## config.mk

```make
export PLATFORM = asap7
export DESIGN_NAME = pkt_ctrl_mc
export DESIGN_NICKNAME = d
export VERILOG_FILES = /design/src/rtl/pkt_ctrl_mc_pkg.sv /design/src/rtl/pkt_period_timer.sv /design/src/rtl/pkt_ctrl_mc.sv
export SDC_FILE = /design/constraint.sdc
export NUM_CORES = 1
export LEC_CHECK = 0
export ABC_CLOCK_PERIOD_IN_PS = 780
export BUFFER_PORTS_ARGS = -buffer_cell BUFx4_ASAP7_75t_R
export CAP_MARGIN = 20
export CORE_ASPECT_RATIO = 0.75
export CORE_UTILIZATION = 50
export CORNER = TC
export CTS_CLUSTER_DIAMETER = 50
export DETAILED_ROUTE_END_ITERATION = 7
export HOLD_SLACK_MARGIN = 10.0
export PLACE_DENSITY = 0.7
export SETUP_SLACK_MARGIN = 15.0
export SYNTH_ARGS = -nofsm -noshare
export SYNTH_HDL_FRONTEND = slang
export SYNTH_HIERARCHICAL = 1
export SYNTH_MINIMUM_KEEP_SIZE = 0
export SYNTH_SLANG_ARGS = --single-unit
```

## constraint.sdc

```tcl
# times in ps, capacitances in fF
create_clock -name clk -period 780 [get_ports clk]
set_input_delay 156 -clock clk [delete_from_list [all_inputs] [get_ports clk]]
set_output_delay 156 -clock clk [all_outputs]
set_load 2 [all_outputs]
```

## src/rtl/pkt_ctrl_mc_pkg.sv

```systemverilog
// Shared types and helpers for the multi-channel packet controller.
package pkt_ctrl_mc_pkg;

    typedef enum logic [2:0] {
        S_IDLE,
        S_PREP,
        S_DATA,
        S_GAP,
        S_DONE
    } state_t;

    // Clocks from a word tick to its out_valid.
    localparam int RD_LAT    = 2;

    // The self-test word carries the channel above a 16-bit word index.
    localparam int PAT_IDX_W = 16;
    localparam int PAT_W     = 4 + PAT_IDX_W;

    function automatic int len_words(input logic [1:0] code, input int base);
        return base << code;
    endfunction

    function automatic logic [PAT_W-1:0] pattern_word(input logic [3:0]           ch,
                                                      input logic [PAT_IDX_W-1:0] idx);
        return {ch, idx};
    endfunction

endpackage

```

## src/rtl/pkt_period_timer.sv

```systemverilog
// Word-period counter: pcnt runs 0..gap and wraps, tick marks the issue phase.
module pkt_period_timer #(
    parameter int GAP_W = 4
) (
    input  logic             clk,
    input  logic             rstn,
    input  logic             en,
    input  logic             clr,
    input  logic [GAP_W-1:0] gap,
    input  logic [GAP_W-1:0] phase,
    output logic             tick
);

    logic [GAP_W-1:0] pcnt;

    // Free-running period counter, restarted by clr and frozen when en is low.
    always_ff @(posedge clk or negedge rstn) begin
        if (!rstn) begin
            pcnt <= '0;
        end else if (en) begin
            if (clr || (pcnt >= gap)) begin
                pcnt <= '0;
            end else begin
                pcnt <= pcnt + GAP_W'(1);
            end
        end
    end

    assign tick = (pcnt == phase);

endmodule

```

## src/rtl/pkt_ctrl_mc.sv

```systemverilog
// Round-robin packetiser: reads NUM_CH capture banks (or a self-test pattern)
// and emits fixed-length packets with a two-clock tick-to-valid latency.
module pkt_ctrl_mc
    import pkt_ctrl_mc_pkg::*;
#(
    parameter int DATA_W   = 18,
    parameter int NUM_CH   = 4,
    parameter int ADDR_W   = 12,
    parameter int BASE_LEN = 216,
    parameter int GAP_W    = 4,
    parameter int IDLE_W   = 8,
    parameter int CNT_W    = 16,
    localparam int CH_W    = (NUM_CH > 1) ? $clog2(NUM_CH) : 1
) (
    input  logic              clk,
    input  logic              rstn,
    input  logic              sw_rstn,
    input  logic              clk_en,
    input  logic              cfg_self_test,
    input  logic [NUM_CH-1:0] cfg_ch_mask,
    input  logic [GAP_W-1:0]  cfg_gap,
    input  logic [GAP_W-1:0]  cfg_phase,
    input  logic [1:0]        cfg_len_code,
    input  logic [IDLE_W-1:0] cfg_idle_len,
    input  logic              start,
    input  logic              again,
    output logic              mem_rd_en,
    output logic [CH_W-1:0]   mem_rd_ch,
    output logic [ADDR_W-1:0] mem_rd_addr,
    input  logic [DATA_W-1:0] mem_rd_data,
    output logic [DATA_W-1:0] out_data,
    output logic              out_valid,
    output logic              busy,
    output logic              done,
    output logic [CNT_W-1:0]  pkt_cnt
);

    function automatic logic [CNT_W-1:0] sat_inc(input logic [CNT_W-1:0] v);
        return (&v) ? v : v + CNT_W'(1);
    endfunction

    state_t            state;
    logic [NUM_CH-1:0] mask_l;
    logic [GAP_W-1:0]  gap_l;
    logic [GAP_W-1:0]  phase_l;
    logic [1:0]        len_code_l;
    logic [IDLE_W-1:0] idle_l;
    logic              st_l;
    logic [IDLE_W-1:0] gcnt;
    logic [CH_W-1:0]   cur_ch;
    logic [CH_W-1:0]   first_ch;
    logic [CH_W-1:0]   nxt_ch;
    logic              nxt_found;
    logic [ADDR_W-1:0] widx;
    logic [ADDR_W-1:0] last_idx;
    logic              drain;
    logic [1:0]        drain_cnt;
    logic              tick;
    logic              issue;
    logic              accept;
    logic              timer_clr;

    logic              vld_p1;
    logic              last_p1;
    logic [CH_W-1:0]   ch_p1;
    logic [ADDR_W-1:0] idx_p1;

    assign last_idx  = ADDR_W'(len_words(len_code_l, BASE_LEN) - 1);
    assign issue     = (state == S_DATA) && !drain && tick;
    assign accept    = ((state == S_IDLE) && start) || ((state == S_DONE) && (start || again));
    assign timer_clr = (state == S_PREP) || !sw_rstn;

    // The read strobe is decoded from registered state so memory data lands one clock later.
    assign mem_rd_en   = issue && !st_l;
    assign mem_rd_ch   = mem_rd_en ? cur_ch : '0;
    assign mem_rd_addr = mem_rd_en ? widx : '0;

    pkt_period_timer #(
        .GAP_W (GAP_W)
    ) u_timer (
        .clk   (clk),
        .rstn  (rstn),
        .en    (clk_en),
        .clr   (timer_clr),
        .gap   (gap_l),
        .phase (phase_l),
        .tick  (tick)
    );

    // Lowest enabled channel of the incoming mask, used when a run starts.
    always_comb begin
        first_ch = '0;
        for (int i = NUM_CH - 1; i >= 0; i--) begin
            if (cfg_ch_mask[i]) first_ch = CH_W'(i);
        end
    end

    // Next enabled channel above the current one in the latched mask.
    always_comb begin
        nxt_found = 1'b0;
        nxt_ch    = '0;
        for (int i = NUM_CH - 1; i >= 0; i--) begin
            if (mask_l[i] && (i > int'(cur_ch))) begin
                nxt_found = 1'b1;
                nxt_ch    = CH_W'(i);
            end
        end
    end

    // Main control FSM with latched configuration and registered busy/done.
    always_ff @(posedge clk or negedge rstn) begin
        if (!rstn) begin
            state      <= S_IDLE;
            mask_l     <= '0;
            gap_l      <= '0;
            phase_l    <= '0;
            len_code_l <= '0;
            idle_l     <= '0;
            st_l       <= 1'b0;
            gcnt       <= '0;
            cur_ch     <= '0;
            widx       <= '0;
            drain      <= 1'b0;
            drain_cnt  <= '0;
            busy       <= 1'b0;
            done       <= 1'b0;
        end else if (clk_en) begin
            if (!sw_rstn) begin
                state      <= S_IDLE;
                mask_l     <= '0;
                gap_l      <= '0;
                phase_l    <= '0;
                len_code_l <= '0;
                idle_l     <= '0;
                st_l       <= 1'b0;
                gcnt       <= '0;
                cur_ch     <= '0;
                widx       <= '0;
                drain      <= 1'b0;
                drain_cnt  <= '0;
                busy       <= 1'b0;
                done       <= 1'b0;
            end else begin
                case (state)
                    S_IDLE: begin
                        if (accept) begin
                            state <= S_PREP;
                            busy  <= 1'b1;
                        end
                    end
                    S_DONE: begin
                        if (accept) begin
                            state <= S_PREP;
                            busy  <= 1'b1;
                            done  <= 1'b0;
                        end
                    end
                    S_PREP: begin
                        mask_l     <= cfg_ch_mask;
                        gap_l      <= cfg_gap;
                        phase_l    <= (cfg_phase > cfg_gap) ? cfg_gap : cfg_phase;
                        len_code_l <= cfg_len_code;
                        idle_l     <= cfg_idle_len;
                        st_l       <= cfg_self_test;
                        widx       <= '0;
                        gcnt       <= '0;
                        drain      <= 1'b0;
                        if (cfg_ch_mask == '0) begin
                            state <= S_DONE;
                            busy  <= 1'b0;
                            done  <= 1'b1;
                        end else begin
                            state  <= S_DATA;
                            cur_ch <= first_ch;
                        end
                    end
                    S_DATA: begin
                        if (drain) begin
                            // Hold off DONE until the final word has reached the output.
                            if (drain_cnt == '0) begin
                                state <= S_DONE;
                                drain <= 1'b0;
                                busy  <= 1'b0;
                                done  <= 1'b1;
                            end else begin
                                drain_cnt <= drain_cnt - 2'd1;
                            end
                        end else if (tick) begin
                            if (widx == last_idx) begin
                                widx <= '0;
                                if (idle_l != '0) begin
                                    state <= S_GAP;
                                    gcnt  <= '0;
                                end else if (nxt_found) begin
                                    cur_ch <= nxt_ch;
                                end else begin
                                    drain     <= 1'b1;
                                    drain_cnt <= 2'(RD_LAT - 2);
                                end
                            end else begin
                                widx <= widx + ADDR_W'(1);
                            end
                        end
                    end
                    S_GAP: begin
                        if (tick) begin
                            if (gcnt == idle_l - IDLE_W'(1)) begin
                                if (nxt_found) begin
                                    state  <= S_DATA;
                                    cur_ch <= nxt_ch;
                                end else begin
                                    state <= S_DONE;
                                    busy  <= 1'b0;
                                    done  <= 1'b1;
                                end
                            end else begin
                                gcnt <= gcnt + IDLE_W'(1);
                            end
                        end
                    end
                    default: state <= S_IDLE;
                endcase
            end
        end
    end

    // Stage p1: capture the word identity at the tick (data only, no reset needed).
    always_ff @(posedge clk) begin
        if (clk_en && issue) begin
            ch_p1  <= cur_ch;
            idx_p1 <= widx;
        end
    end

    // Stage p1 control and output stage: valid strobe, data mux and packet counter.
    always_ff @(posedge clk or negedge rstn) begin
        if (!rstn) begin
            vld_p1    <= 1'b0;
            last_p1   <= 1'b0;
            out_valid <= 1'b0;
            out_data  <= '0;
            pkt_cnt   <= '0;
        end else if (clk_en) begin
            if (!sw_rstn) begin
                vld_p1    <= 1'b0;
                last_p1   <= 1'b0;
                out_valid <= 1'b0;
                out_data  <= '0;
                pkt_cnt   <= '0;
            end else begin
                vld_p1    <= issue;
                last_p1   <= issue && (widx == last_idx);
                out_valid <= vld_p1;
                if (!vld_p1) begin
                    out_data <= '0;
                end else if (st_l) begin
                    out_data <= DATA_W'(pattern_word(4'(ch_p1), PAT_IDX_W'(idx_p1)));
                end else begin
                    out_data <= mem_rd_data;
                end
                if (accept) begin
                    pkt_cnt <= '0;
                end else if (vld_p1 && last_p1) begin
                    pkt_cnt <= sat_inc(pkt_cnt);
                end
            end
        end
    end

endmodule

```

---- Yosys cells after proc, flatten, opt, wreduce, memory -nomap -nowiden ----
Cells that the tools add are included.
word-level totals
  flip-flop bits (word level) ............. 108
  bits of input ports ..................... 47
  output and inout bits ................... 52
operators by class
  $add $sub $neg .......................... 7
  order comparisons ....................... 5
  equal/unequal tests ..................... 39
  shift operators ......................... 1
  muxes and demuxes ....................... 105
  reductions and logical operators ........ 34
operator list
  kind                   number
  $mux 8                 9
  $mux 16                4
  $mux 12                5
  $mux 18                3
  $mux 2                 27
  $ne 3x3->1 const B     13
  $mux 3                 11
  $mux 4                 8
  $mux 1                 31
  $reduce_and 9->1       3
  $pmux 12 s2            1
  $pmux 8 s3             1
  $ne 3x2->1 const B     6
  $add 16x1->16 const B  1
  $reduce_and 16->1      1
  $reduce_and 8->1       2
  $add 12x1->12 const B  1
  $eq 12x12->1           1
  $ne 3x1->1 const B     4
  $ne 4x3->1 const B     3
  $pmux 3 s4             1
  $shl 8x2->12 const A   1
  $sub 12x2->12 const B  1
  $logic_and 1x1->1      11
  other kinds (32)       42

---- Depth between registers and ports, before layout ----
Gate-level depths: netlist (run 1).
  depth after elaboration ................. 12
  depth in mapped cells ................... 10
  mapped depth without buffers ............ 9

---- Modules after synthesis ----
The synthesis (run 1) kept the hierarchy.
by module, submodules not included
  module            instances  cells each  area an instance (µm²)
  pkt_ctrl_mc       1          686         90.688
  pkt_period_timer  1          36          4.943

---- Least setup slack after synthesis (run 1) ----
Ideal clock, no wire load.
  kind .................................... flip-flop to output port
  start point ............................. reg u_timer.pcnt[2]
  end point ............................... out mem_rd_addr[10]
  arrival ................................. 276.6 ps
  required time ........................... 624.0 ps
  path slack .............................. 347.4 ps
  stages on the path, launching flop included .. 7
  cells stage by stage .................... DFFASRHQNx1 > XOR2x2 > AND4x1 > AND2x2 > AND2x2 > BUFx2 > AND3x1
between the ends
  longest elaborated chain between the ends .. 4
ends and longest elaborated chain
  item                    RTL line                source
  start, declared         pkt_period_timer.sv:14  logic [GAP_W-1:0] pcnt;
  start signal, assigned  pkt_period_timer.sv:24  pcnt <= pcnt + GAP_W'(1);
  $eq 4x4->1              pkt_period_timer.sv:29  assign tick = (pcnt == phase);
  net tick                pkt_ctrl_mc.sv:58       logic tick;
  $logic_and 1x1->1       pkt_ctrl_mc.sv:69       assign issue = (state == S_DATA) && !drain && tick;
  $logic_and 1x1->1       pkt_ctrl_mc.sv:74       assign mem_rd_en = issue && !st_l;
  $mux 12                 pkt_ctrl_mc.sv:76       assign mem_rd_addr = mem_rd_en ? widx : '0;
  end, declared           pkt_ctrl_mc.sv:29       output logic [ADDR_W-1:0] mem_rd_addr,
The timed path passes the listed nets, and every way through them passes these cells.

---- Final worst setup path (run 1) ----
  start point ............................. reg u_timer.pcnt[0]
  end point ............................... out mem_rd_addr[3]
The elaborated chain is that of the path after synthesis.

==> flow_metrics.py, run 1 <==
metrics = {
    "floorplanning": {
        "die_area_um2": 251,
        "io-pin-count": 99,
        "die_x_um": 18.0,
        "die_h_um": 14.0,
        "initial_core_util_pct": 50.5,
        "rows": 44,
        "core-area_um2": 189,
    },
    "pwr": {
        "p_per_area_nw_per_um2": 4890,
        "p_leak_nw": 85.8,
        "ir_drop_v": 0.00204,
    },
    "setup_path": {
        "crit_type": "flip-flop to output pin",
        "cp-end-kind": "output pin",
        "required_ps": 624,
        "start_kind": "flip-flop",
        "cp_max_fo": 16,
        "cp.arrival_ps": 387,
    },
    "route": {
        "drc_errors": 0,
        "wl_m2_um": 831,
        "drt-pass1-iter-count": 4,
        "dr_wl_m3_um": 960,
        "routed-wl-m4_um": 193,
        "drt_wl_total_um": 2040,
        "drtAntennaViolNets": 0,
        "first_iter_violations": 224,
        "vias_per_cell": 7.49,
        "wl_per_cell_um": 2.08,
        "via_count": 7335,
    },
    "global_routing": {
        "grt_overflow": 0,
        "grt_usage_pct": 9.77,
        "grt_pass1_wl_um": 3240,
        "grt_pass1_vias": 6440,
        "grt_max_degree": 94,
    },
    "timing": {
        "finalCriticalPeriod_ps": 543,
        "max-slew-margin-rel_pct": 18.0,
        "rsz0062_at_grt": "no",
        "period_share_pct": 69.6,
        "setup_violations": 0,
        "finalSetupTns_ps": 0,
        "max_freq_ghz": 1.84,
        "clock_skew_ps": 6.74,
        "slew_violations": 0,
        "whs_ps": 60.3,
        "tightest_slew_ps": 262,
        "final_hold_viol_count": 0,
    },
    "clock_network": {
        "cts.path.max_buffers": 2,
        "clk_latency_ps": 70,
        "cts-htree-levels": 3,
        "cts-root-buf": "BUFx4",
        "tritoncts": "built",
        "cts-hold-fix-buffers": 0,
        "postCtsSetupBuffers": 0,
        "numCtsBuffers": 9,
        "cts_sinks": 107,
        "post_cts_resized": 0,
        "clk_pin_slew_worst_paths_ps": 34,
    },
    "yosys": {
        "ys_warn_count": 33,
        "synth-seq-cells": 107,
        "synthFlopType": "DFFASRHQNx1",
        "async_flop_share_pct": 86.9,
        "yosys.area.top_type_share_pct": 36.9,
        "synthesis.area_um2": 95.6,
        "synthCells": 722,
        "syn_avg_cell_area_um2": 0.132,
        "synth_top_area_cell": "DFFASRHQNx1",
        "netlist_top_cells_area": "DFFASRHQNx1, AO21x1, INVx1",
        "yosysSeqAreaShare_pct": 41.1,
        "synth.distinct_cells": 40,
    },
    "cells_and_area": {
        "fin_cells": 979,
        "nets": 933,
        "drive_gt1_share_pct": 25.7,
        "final_cell_mix": "INVx1, BUFx4, DFFASRHQNx1, TIEHIx1, AO21x1",
        "antenna_cells": 0,
        "area_growth_pct": 17.2,
    },
    "placement": {
        "dp.cells": 963,
        "gp_congestion": 0.562,
        "numPortBuffers": 98,
        "dp.final_hpwl_um": 1500,
    },
    "min_path": {
        "hp-class": "flip-flop to flip-flop",
    },
    "run_status": {
        "status": "finished, final reports clean",
    },
    "flow_run": {
        "cap_viol_max_count": 0,
    },
}
stage by stage:
stage / area, µm² / utilization (%) / power [mW] / setup slack (ps)
finish: 112 / 59.2 / 0.548 / 237
global route: 112 / 59.2 / 0.569 / 227
CTS: 112 / 59.2 / 0.549 / 238
detailed placement: 109 / 57.8 / 0.461 / 319
global placement: 109 / 57.8 / 0.457 / 329
floorplan: 99.6 / - / 0.423 / 347
critical path, cell delays in order, from the launching register on:
cell and delay (ps):
DFFASRHQNx1 90, XOR2x2 44, AND4x1 46, AND2x2 31, AND2x2 44, AND3x1 32
BUFx4 27
final cells by class:
| cell class | count | area (µm²) |
|---|---|---|
| Clock buffer | 9 | 0.919 |
| Clock inverter | 7 | 1.79 |
| Fill cell | 999 | 77.1 |
| Inverter | 107 | 4.68 |
| Multi-Input combinational cell | 469 | 48.7 |
| Sequential cell | 107 | 39.3 |
| Tap cell | 88 | 2.57 |
| Tie cell | 93 | 4.07 |
| Timing Repair Buffer | 99 | 10.1 |
power breakdown:
part | switching (mW) | leakage [nW] | internal, mW | total, mW
Sequential | 0.0351 | 16.6 | 0.160 | 0.195
Clock | 0.0621 | 2.07 | 0.0276 | 0.0897
Combinational | 0.136 | 67.1 | 0.127 | 0.263
final timing paths:
| check | slack [ps] | end | start | cells past startpoint |
|---|---|---|---|---|
| worst max-delay path | 237 | mem_rd_addr[3] | u_timer/pcnt[0] | 6 |
| worst min-delay path | 60 | drain_cnt[1] | drain_cnt[1] | 1 |
| worst max register to register | 353 | idx_p1[9] | u_timer/pcnt[0] | 7 |
| worst min register to register | 60 | drain_cnt[1] | drain_cnt[1] | 1 |
| max in group asynchronous | 590 | widx[6] | rstn | 1 |
| min in group asynchronous | 113 | pkt_cnt[7] | rstn | 1 |
cell usage after synthesis, types with 4 or more instances:
master and count:
AND2x2 29, AND3x1 47, AND4x1 15, AO21x1 68
AO221x1 6, AO22x1 17, AO32x1 36, AOI21x1 12
BUFx2 34, DFFASRHQNx1 93, DFFHQNx1 14, INVx1 107
NAND2x1 42, NOR2x1 36, NOR3x1 4, OA211x2 14
OA21x2 26, OAI21x1 6, OR2x2 8, OR3x1 32
OR4x1 21, OR5x1 4, XNOR2x2 14, XOR2x2 10
state kept, by name (all words and copies together) (netlist names):
signal,count
phase_l,4
out_valid,1
drain_cnt,2
state,3
cur_ch,2
idle_l,8
idx_p1,12
mask_l,3
widx,12
last_p1,1
drain,1
vld_p1,1
gcnt,8
gap_l,4
ch_p1,2
st_l,1
busy,1
u_timer/pcnt,4
pkt_cnt,16
done,1
out_data,18
len_code_l,2
cells by family after synthesis:
kind of cell	synth area share, %
AOI/OAI and AO/OA	22.5
xor gates and xnor gates	4.03
adders and majority gates	0.412
buffers and inverters	7.88
DFF	41.1
other	0.0915
and+or+nand+nor	24.0
layer usage:
layer	global-route usage, %	share of wire, %	vias up
M7	0	0	-
M6	0	0	0
M5	2.09	2.6	0
M4	2.32	9.5	71
M3	18.2	47	477
M2	25.2	41	4026
M1	-	-	2761
Power figures use the tool's default switching activity.
==> inputs of run 2 (changes only) <==
--- a/config.mk
+++ b/config.mk
@@ -5,7 +5,8 @@
 export SDC_FILE = /design/constraint.sdc
 export NUM_CORES = 1
 export LEC_CHECK = 0
-export ABC_CLOCK_PERIOD_IN_PS = 780
+export ABC_AREA = 1
+export ABC_CLOCK_PERIOD_IN_PS = 451
 export BUFFER_PORTS_ARGS = -buffer_cell BUFx4_ASAP7_75t_R
 export CAP_MARGIN = 20
 export CORE_ASPECT_RATIO = 0.75
@@ -14,7 +15,7 @@
 export CTS_CLUSTER_DIAMETER = 50
 export DETAILED_ROUTE_END_ITERATION = 7
 export HOLD_SLACK_MARGIN = 10.0
-export PLACE_DENSITY = 0.7
+export PLACE_DENSITY = 0.72
 export SETUP_SLACK_MARGIN = 15.0
 export SYNTH_ARGS = -nofsm -noshare
 export SYNTH_HDL_FRONTEND = slang
==> constraint.sdc (replaced) <==
# times in ps, capacitances in fF
create_clock -name clk -period 451 [get_ports clk]
set_input_delay 90.2 -clock clk [delete_from_list [all_inputs] [get_ports clk]]
set_output_delay 90.2 -clock clk [all_outputs]
set_load 2 [all_outputs]
==> flow_metrics.py, run 2 <==
metrics = {
    "run_status": {
        "status": "finished, final reports clean",
    },
    "yosys": {
        "ys_warn_count": 33,
        "synth_common_cells": "INVx1, NAND2x1, DFFASRHQNx1, NOR2x1, AO21x1",
        "async_flop_share_pct": 86.9,
        "syn_avg_cell_area_um2": 0.127,
        "netlist_top_cells_area": "DFFASRHQNx1, NAND2x1, NOR2x1",
        "synthesis.area_um2": 107,
        "yosys.area.top_type_share_pct": 33.1,
        "synth.distinct_cells": 40,
        "yosysMostFrequentCell": "INVx1",
        "synth-seq-cells": 107,
        "synthCells": 839,
        "synthFlopType": "DFFASRHQNx1",
        "yosysSeqAreaShare_pct": 36.9,
        "synth_top_area_cell": "DFFASRHQNx1",
    },
    "route": {
        "via_count": 7754,
        "drtAntennaViolNets": 0,
        "drt_wl_total_um": 2100,
        "routed-wl-m4_um": 220,
        "wl_m2_um": 941,
        "first_iter_violations": 193,
        "vias_per_cell": 6.94,
        "drc_errors": 0,
        "wl_per_cell_um": 1.88,
        "drt-pass1-iter-count": 3,
        "dr_wl_m3_um": 895,
    },
    "timing": {
        "final_hold_viol_count": 0,
        "finalSetupTns_ps": 0,
        "max-slew-margin-rel_pct": 27.0,
        "rsz0062_at_grt": "yes",
        "clock_skew_ps": 7.93,
        "finalCriticalPeriod_ps": 430,
        "setup_violations": 0,
        "tightest_slew_ps": 233,
        "max_freq_ghz": 2.32,
        "slew_violations": 0,
        "period_share_pct": 95.4,
    },
    "floorplanning": {
        "initial_core_util_pct": 51.1,
        "die_x_um": 18.9,
        "die_area_um2": 276,
        "io-pin-count": 99,
        "die_h_um": 14.6,
        "core-area_um2": 209,
        "rows": 46,
    },
    "cells_and_area": {
        "largest_register_ffs": 18,
        "regMostFlops": "out_data",
        "final_util_pct": 59.6,
        "drive_gt1_share_pct": 22.3,
        "layout_top_registers": "out_data: 18 flops, pkt_cnt: 16 flops",
        "final_common_cell": "INVx1",
        "fillers": 1190,
        "nets": 1068,
        "antenna_cells": 0,
        "multi_input_area_um2": 58.1,
        "final_area_um2": 124,
        "final_cell_mix": "INVx1, NAND2x1, DFFASRHQNx1, TIEHIx1, BUFx4",
        "final-seq-area_um2": 39.3,
        "area_growth_pct": 16.7,
        "fin_cells": 1118,
    },
    "pwr": {
        "p_sw_share_pct": 48.1,
        "p_int_mw": 0.524,
        "p_switching_mw": 0.485,
        "p_seq_share_pct": 30.4,
        "ir_drop_v": 0.00274,
        "p_leak_nw": 99.0,
        "p_clk_share_pct": 16.0,
        "comb_power_share_pct": 53.5,
        "p_per_area_nw_per_um2": 8110,
    },
    "setup_path": {
        "cp_max_fo": 8,
        "cp.arrival_ps": 340,
        "crit_type": "flip-flop to output pin",
        "cp-end-kind": "output pin",
        "start_kind": "flip-flop",
        "required_ps": 361,
    },
    "global_routing": {
        "grt_pass1_vias": 6814,
        "grt_max_degree": 75,
        "grt_usage_pct": 9.42,
        "grt_pass1_wl_um": 3390,
        "grt_overflow": 0,
    },
    "clock_network": {
        "numCtsBuffers": 9,
        "tritoncts": "built",
        "cts-hold-fix-buffers": 0,
        "cts_sinks": 107,
        "cts.path.max_buffers": 2,
        "clk_latency_ps": 73,
        "cts-root-buf": "BUFx4",
        "cts-htree-levels": 3,
        "clk_pin_slew_worst_paths_ps": 36,
    },
    "placement": {
        "placed_area_um2": 121,
        "dp.final_hpwl_um": 1620,
        "dp.cells": 1098,
        "numPortBuffers": 98,
        "gp_congestion": 0.565,
    },
    "flow_run": {
        "cap_viol_max_count": 0,
    },
    "min_path": {
        "hp-class": "input pin to asynchronous set/reset pin",
    },
}
-- run 2: metrics by stage --
step	power [mW]	setup slack [ps]	hold WS [ps]
floorplan	0.761	68.7	52.2
global placement	0.835	43.5	54.9
detailed placement	0.837	36.2	54.6
CTS	1.01	16.6	39.6
global route	1.05	8.89	27.5
finish	1.01	20.8	29.2
-- run 2: area by class of cell --
cell class	instances	area share, %
inverter	136	5.00
multi-input combinational	558	46.7
tie	93	3.27
clock buffer	10	0.833
tap	92	2.16
clock inverter	6	0.915
timing repair buffer	116	9.48
sequential	107	31.6
-- run 2: per-layer routing --
metal | GRT usage, % | vias to the layer above | part of all wire, %
M7 | 0 | - | 0
M6 | 0 | 0 | 0
M5 | 1.90 | 0 | 1.9
M4 | 2.81 | 46 | 10
M3 | 16.4 | 459 | 43
M2 | 25.1 | 4240 | 45
M1 | - | 3009 | -
-- run 2: logic make-up (layout without fill, tap and decap cells) --
group	count (synthesis)	in the layout	share of synthesized area, %
simple gates	321	322	29.0
compound gates	209	209	21.1
buf+inv	173	268	8.87
flops	107	107	36.9
xor+xnor	25	25	3.80
fa+ha+maj	2	2	0.246
other cells	2	93	0.0821
-- run 2: power groups by stage --
stage / clock (mW) / combinational (mW) / sequential [mW]
floorplan: 0 / 0.457 / 0.304
global placement: 0 / 0.520 / 0.315
detailed placement: 0 / 0.522 / 0.315
CTS: 0.163 / 0.537 / 0.307
global route: 0.172 / 0.566 / 0.311
finish: 0.161 / 0.540 / 0.307
-- run 2: worst paths after layout --
| kind | start | to | slack (ps) | cells after the start |
|---|---|---|---|---|
| worst max-delay path | phase_l[2] | mem_rd_ch[0] | 21 | 7 |
| worst min-delay path | rstn | out_data[7] | 29 | 1 |
| worst max register to register | state[2] | gcnt[5] | 53 | 13 |
| worst min register to register | drain_cnt[1] | drain_cnt[1] | 55 | 1 |
| max in group asynchronous | rstn | pkt_cnt[10] | 301 | 2 |
| min in group clk | cfg_idle_len[6] | idle_l[6] | 42 | 2 |
-- run 2: repair_timing --
item,CTS,global route
setup endpoints to repair,14,14
gates resized for setup,5,15
setup buffers,1,2
pin swaps,0,2
cloned,1,0
-- run 2: worst max-delay path, stage by stage (launching register included) --
cell and delay (ps):
DFFASRHQNx1 61, INVx1 15, XOR2x2 34, AND4x2 42, AND2x4 28, AND3x4 36, AND3x1 30, BUFx4f 21
==> inputs of run 3 (changes only) <==
--- a/config.mk
+++ b/config.mk
@@ -16,7 +16,8 @@
 export DETAILED_ROUTE_END_ITERATION = 7
 export HOLD_SLACK_MARGIN = 10.0
 export PLACE_DENSITY = 0.72
-export SETUP_SLACK_MARGIN = 15.0
+export SETUP_SLACK_MARGIN = 40.0
+export SKIP_CTS_REPAIR_TIMING = 1
 export SYNTH_ARGS = -nofsm -noshare
 export SYNTH_HDL_FRONTEND = slang
 export SYNTH_HIERARCHICAL = 1
==> flow_metrics.py, run 3 (synthesized netlist as in run 2, its figures left out) <==
metrics = {
    "floorplanning": {
        "die_h_um": 14.6,
        "core-area_um2": 209,
        "initial_core_util_pct": 51.1,
        "die_area_um2": 276,
        "rows": 46,
        "io-pin-count": 99,
        "die_x_um": 18.9,
    },
    "route": {
        "first_iter_violations": 210,
        "via_count": 7775,
        "dr_wl_m3_um": 905,
        "vias_per_cell": 6.94,
        "wl_per_cell_um": 1.88,
        "wl_m2_um": 938,
        "drt_wl_total_um": 2110,
        "drt-pass1-iter-count": 4,
        "drc_errors": 0,
        "routed-wl-m4_um": 225,
        "drtAntennaViolNets": 0,
    },
    "clock_network": {
        "clk_pin_slew_worst_paths_ps": 36,
        "numCtsBuffers": 9,
        "cts_sinks": 107,
        "clk_latency_ps": 73,
        "cts.path.max_buffers": 2,
        "tritoncts": "built",
        "cts-root-buf": "BUFx4",
        "cts-htree-levels": 3,
    },
    "cells_and_area": {
        "area_growth_pct": 17.0,
        "antenna_cells": 0,
        "regMostFlops": "out_data",
        "final_cell_mix": "INVx1, NAND2x1, DFFASRHQNx1, TIEHIx1, BUFx4",
        "drive_gt1_share_pct": 22.4,
        "nets": 1071,
        "largest_register_ffs": 18,
        "final_common_cell": "INVx1",
        "layout_top_registers": "out_data: 18 flops, pkt_cnt: 16 flops",
    },
    "pwr": {
        "p_int_mw": 0.527,
        "p_seq_share_pct": 30.1,
        "comb_power_share_pct": 54.0,
        "p_per_area_nw_per_um2": 8120,
        "ir_drop_v": 0.00274,
        "p_leak_nw": 99.9,
        "p_sw_share_pct": 47.9,
        "fin_total_pwr_mw": 1.01,
        "p_clk_share_pct": 15.9,
        "p_switching_mw": 0.485,
    },
    "flow_run": {
        "cap_viol_max_count": 0,
    },
    "run_status": {
        "status": "finished, final reports clean",
    },
    "setup_path": {
        "cp_top_family": "simple AND/OR/NAND/NOR gates",
        "crit_slowest_cell": "DFFASRHQNx1",
        "cp.arrival_ps": 352,
        "cp_num_buf_inv": 1,
        "cp-end-kind": "output pin",
        "max_stage_delay_ps": 83,
        "required_ps": 361,
        "crit_chain": "XOR2x2 -> AND4x2 -> AND2x4 -> AND3x4 -> AND3x1 -> BUFx4f",
        "start_kind": "flip-flop",
        "cp_max_fo": 8,
        "crit_type": "flip-flop to output pin",
    },
    "placement": {
        "gp_congestion": 0.565,
        "numPortBuffers": 98,
        "dp.final_hpwl_um": 1620,
    },
    "min_path": {
        "hp-class": "input pin to asynchronous set/reset pin",
    },
    "global_routing": {
        "grt_pass1_wl_um": 3360,
        "grt_overflow": 0,
        "grt_max_degree": 75,
        "grt_usage_pct": 9.31,
        "grt_pass1_vias": 6776,
    },
    "timing": {
        "clock_skew_ps": 7.83,
        "tightest_slew_ps": 209,
        "final_hold_viol_count": 0,
        "max-slew-margin-rel_pct": 34.6,
        "setup_violations": 0,
        "slew_violations": 0,
        "max_freq_ghz": 2.26,
        "rsz0062_at_grt": "yes",
        "finalCriticalPeriod_ps": 442,
        "whs_ps": 36.4,
        "period_share_pct": 98.1,
    },
}
==> run 3: stage by stage <==
stage | worst slack, ps | area, µm² | util (%) | TNS (ps) | std cells
3_3_place_gp | 43.5 | 121 | 58.1 | 0 | 1098
3_5_place_dp | 36.2 | 121 | 58.1 | 0 | 1098
5_1_grt | -3.01 | 125 | 59.8 | -13.1 | 1121
6_report | 8.57 | 125 | 59.8 | 0 | 1121
2_1_floorplan | 68.7 | 111 | - | 0 | 930
4_1_cts | -46.6 | 123 | 59.2 | -635 | 1114
==> run 3: worst register-to-register path: cells and delay by family, from the launching register on <==
family | cells | stage delay (ps)
AOI/OAI and AO/OA | 2 | 80
and+or+nand+nor | 6 | 146
buffers and inverters | 2 | 48
DFF | 1 | 103
==> run 3: worst paths after layout <==
| path | start | to | slack (ps) | depth (start not counted) |
|---|---|---|---|---|
| setup / recovery | u_timer/pcnt[2] | mem_rd_ch[0] | 9 | 6 |
| min in group clk | cfg_idle_len[6] | idle_l[6] | 42 | 2 |
| hold reg to reg | drain_cnt[1] | drain_cnt[1] | 55 | 1 |
| hold / removal | rstn | out_data[7] | 36 | 1 |
| max in group asynchronous | rstn | pkt_cnt[10] | 294 | 2 |
| setup reg to reg | len_code_l[0] | widx[1] | 58 | 10 |
==> run 3: power by group through the flow <==
stage | registers [mW] | clock network, mW | logic [mW]
3_3_place_gp | 0.315 | 0 | 0.520
4_1_cts | 0.308 | 0.163 | 0.523
2_1_floorplan | 0.304 | 0 | 0.457
5_1_grt | 0.309 | 0.172 | 0.573
3_5_place_dp | 0.315 | 0 | 0.522
6_report | 0.305 | 0.161 | 0.547
==> run 3: final cells by class <==
cell class	instances	area (µm²)
Clock buffer	10	1.04
Clock inverter	6	1.14
Fill cell	1189	83.9
Inverter	136	6.20
Multi-Input combinational cell	558	58.1
Sequential cell	107	39.3
Tap cell	92	2.68
Tie cell	93	4.07
Timing Repair Buffer	119	12.2
==> run 3: layer usage <==
metal | part of all wire, % | vias up | global-route usage (%)
M4 | 11 | 47 | 2.63
M3 | 43 | 459 | 16.1
M1 | - | 3015 | -
M5 | 1.8 | 0 | 1.90
M2 | 44 | 4254 | 25.1
M6 | 0 | 0 | 0
M7 | 0 | - | 0
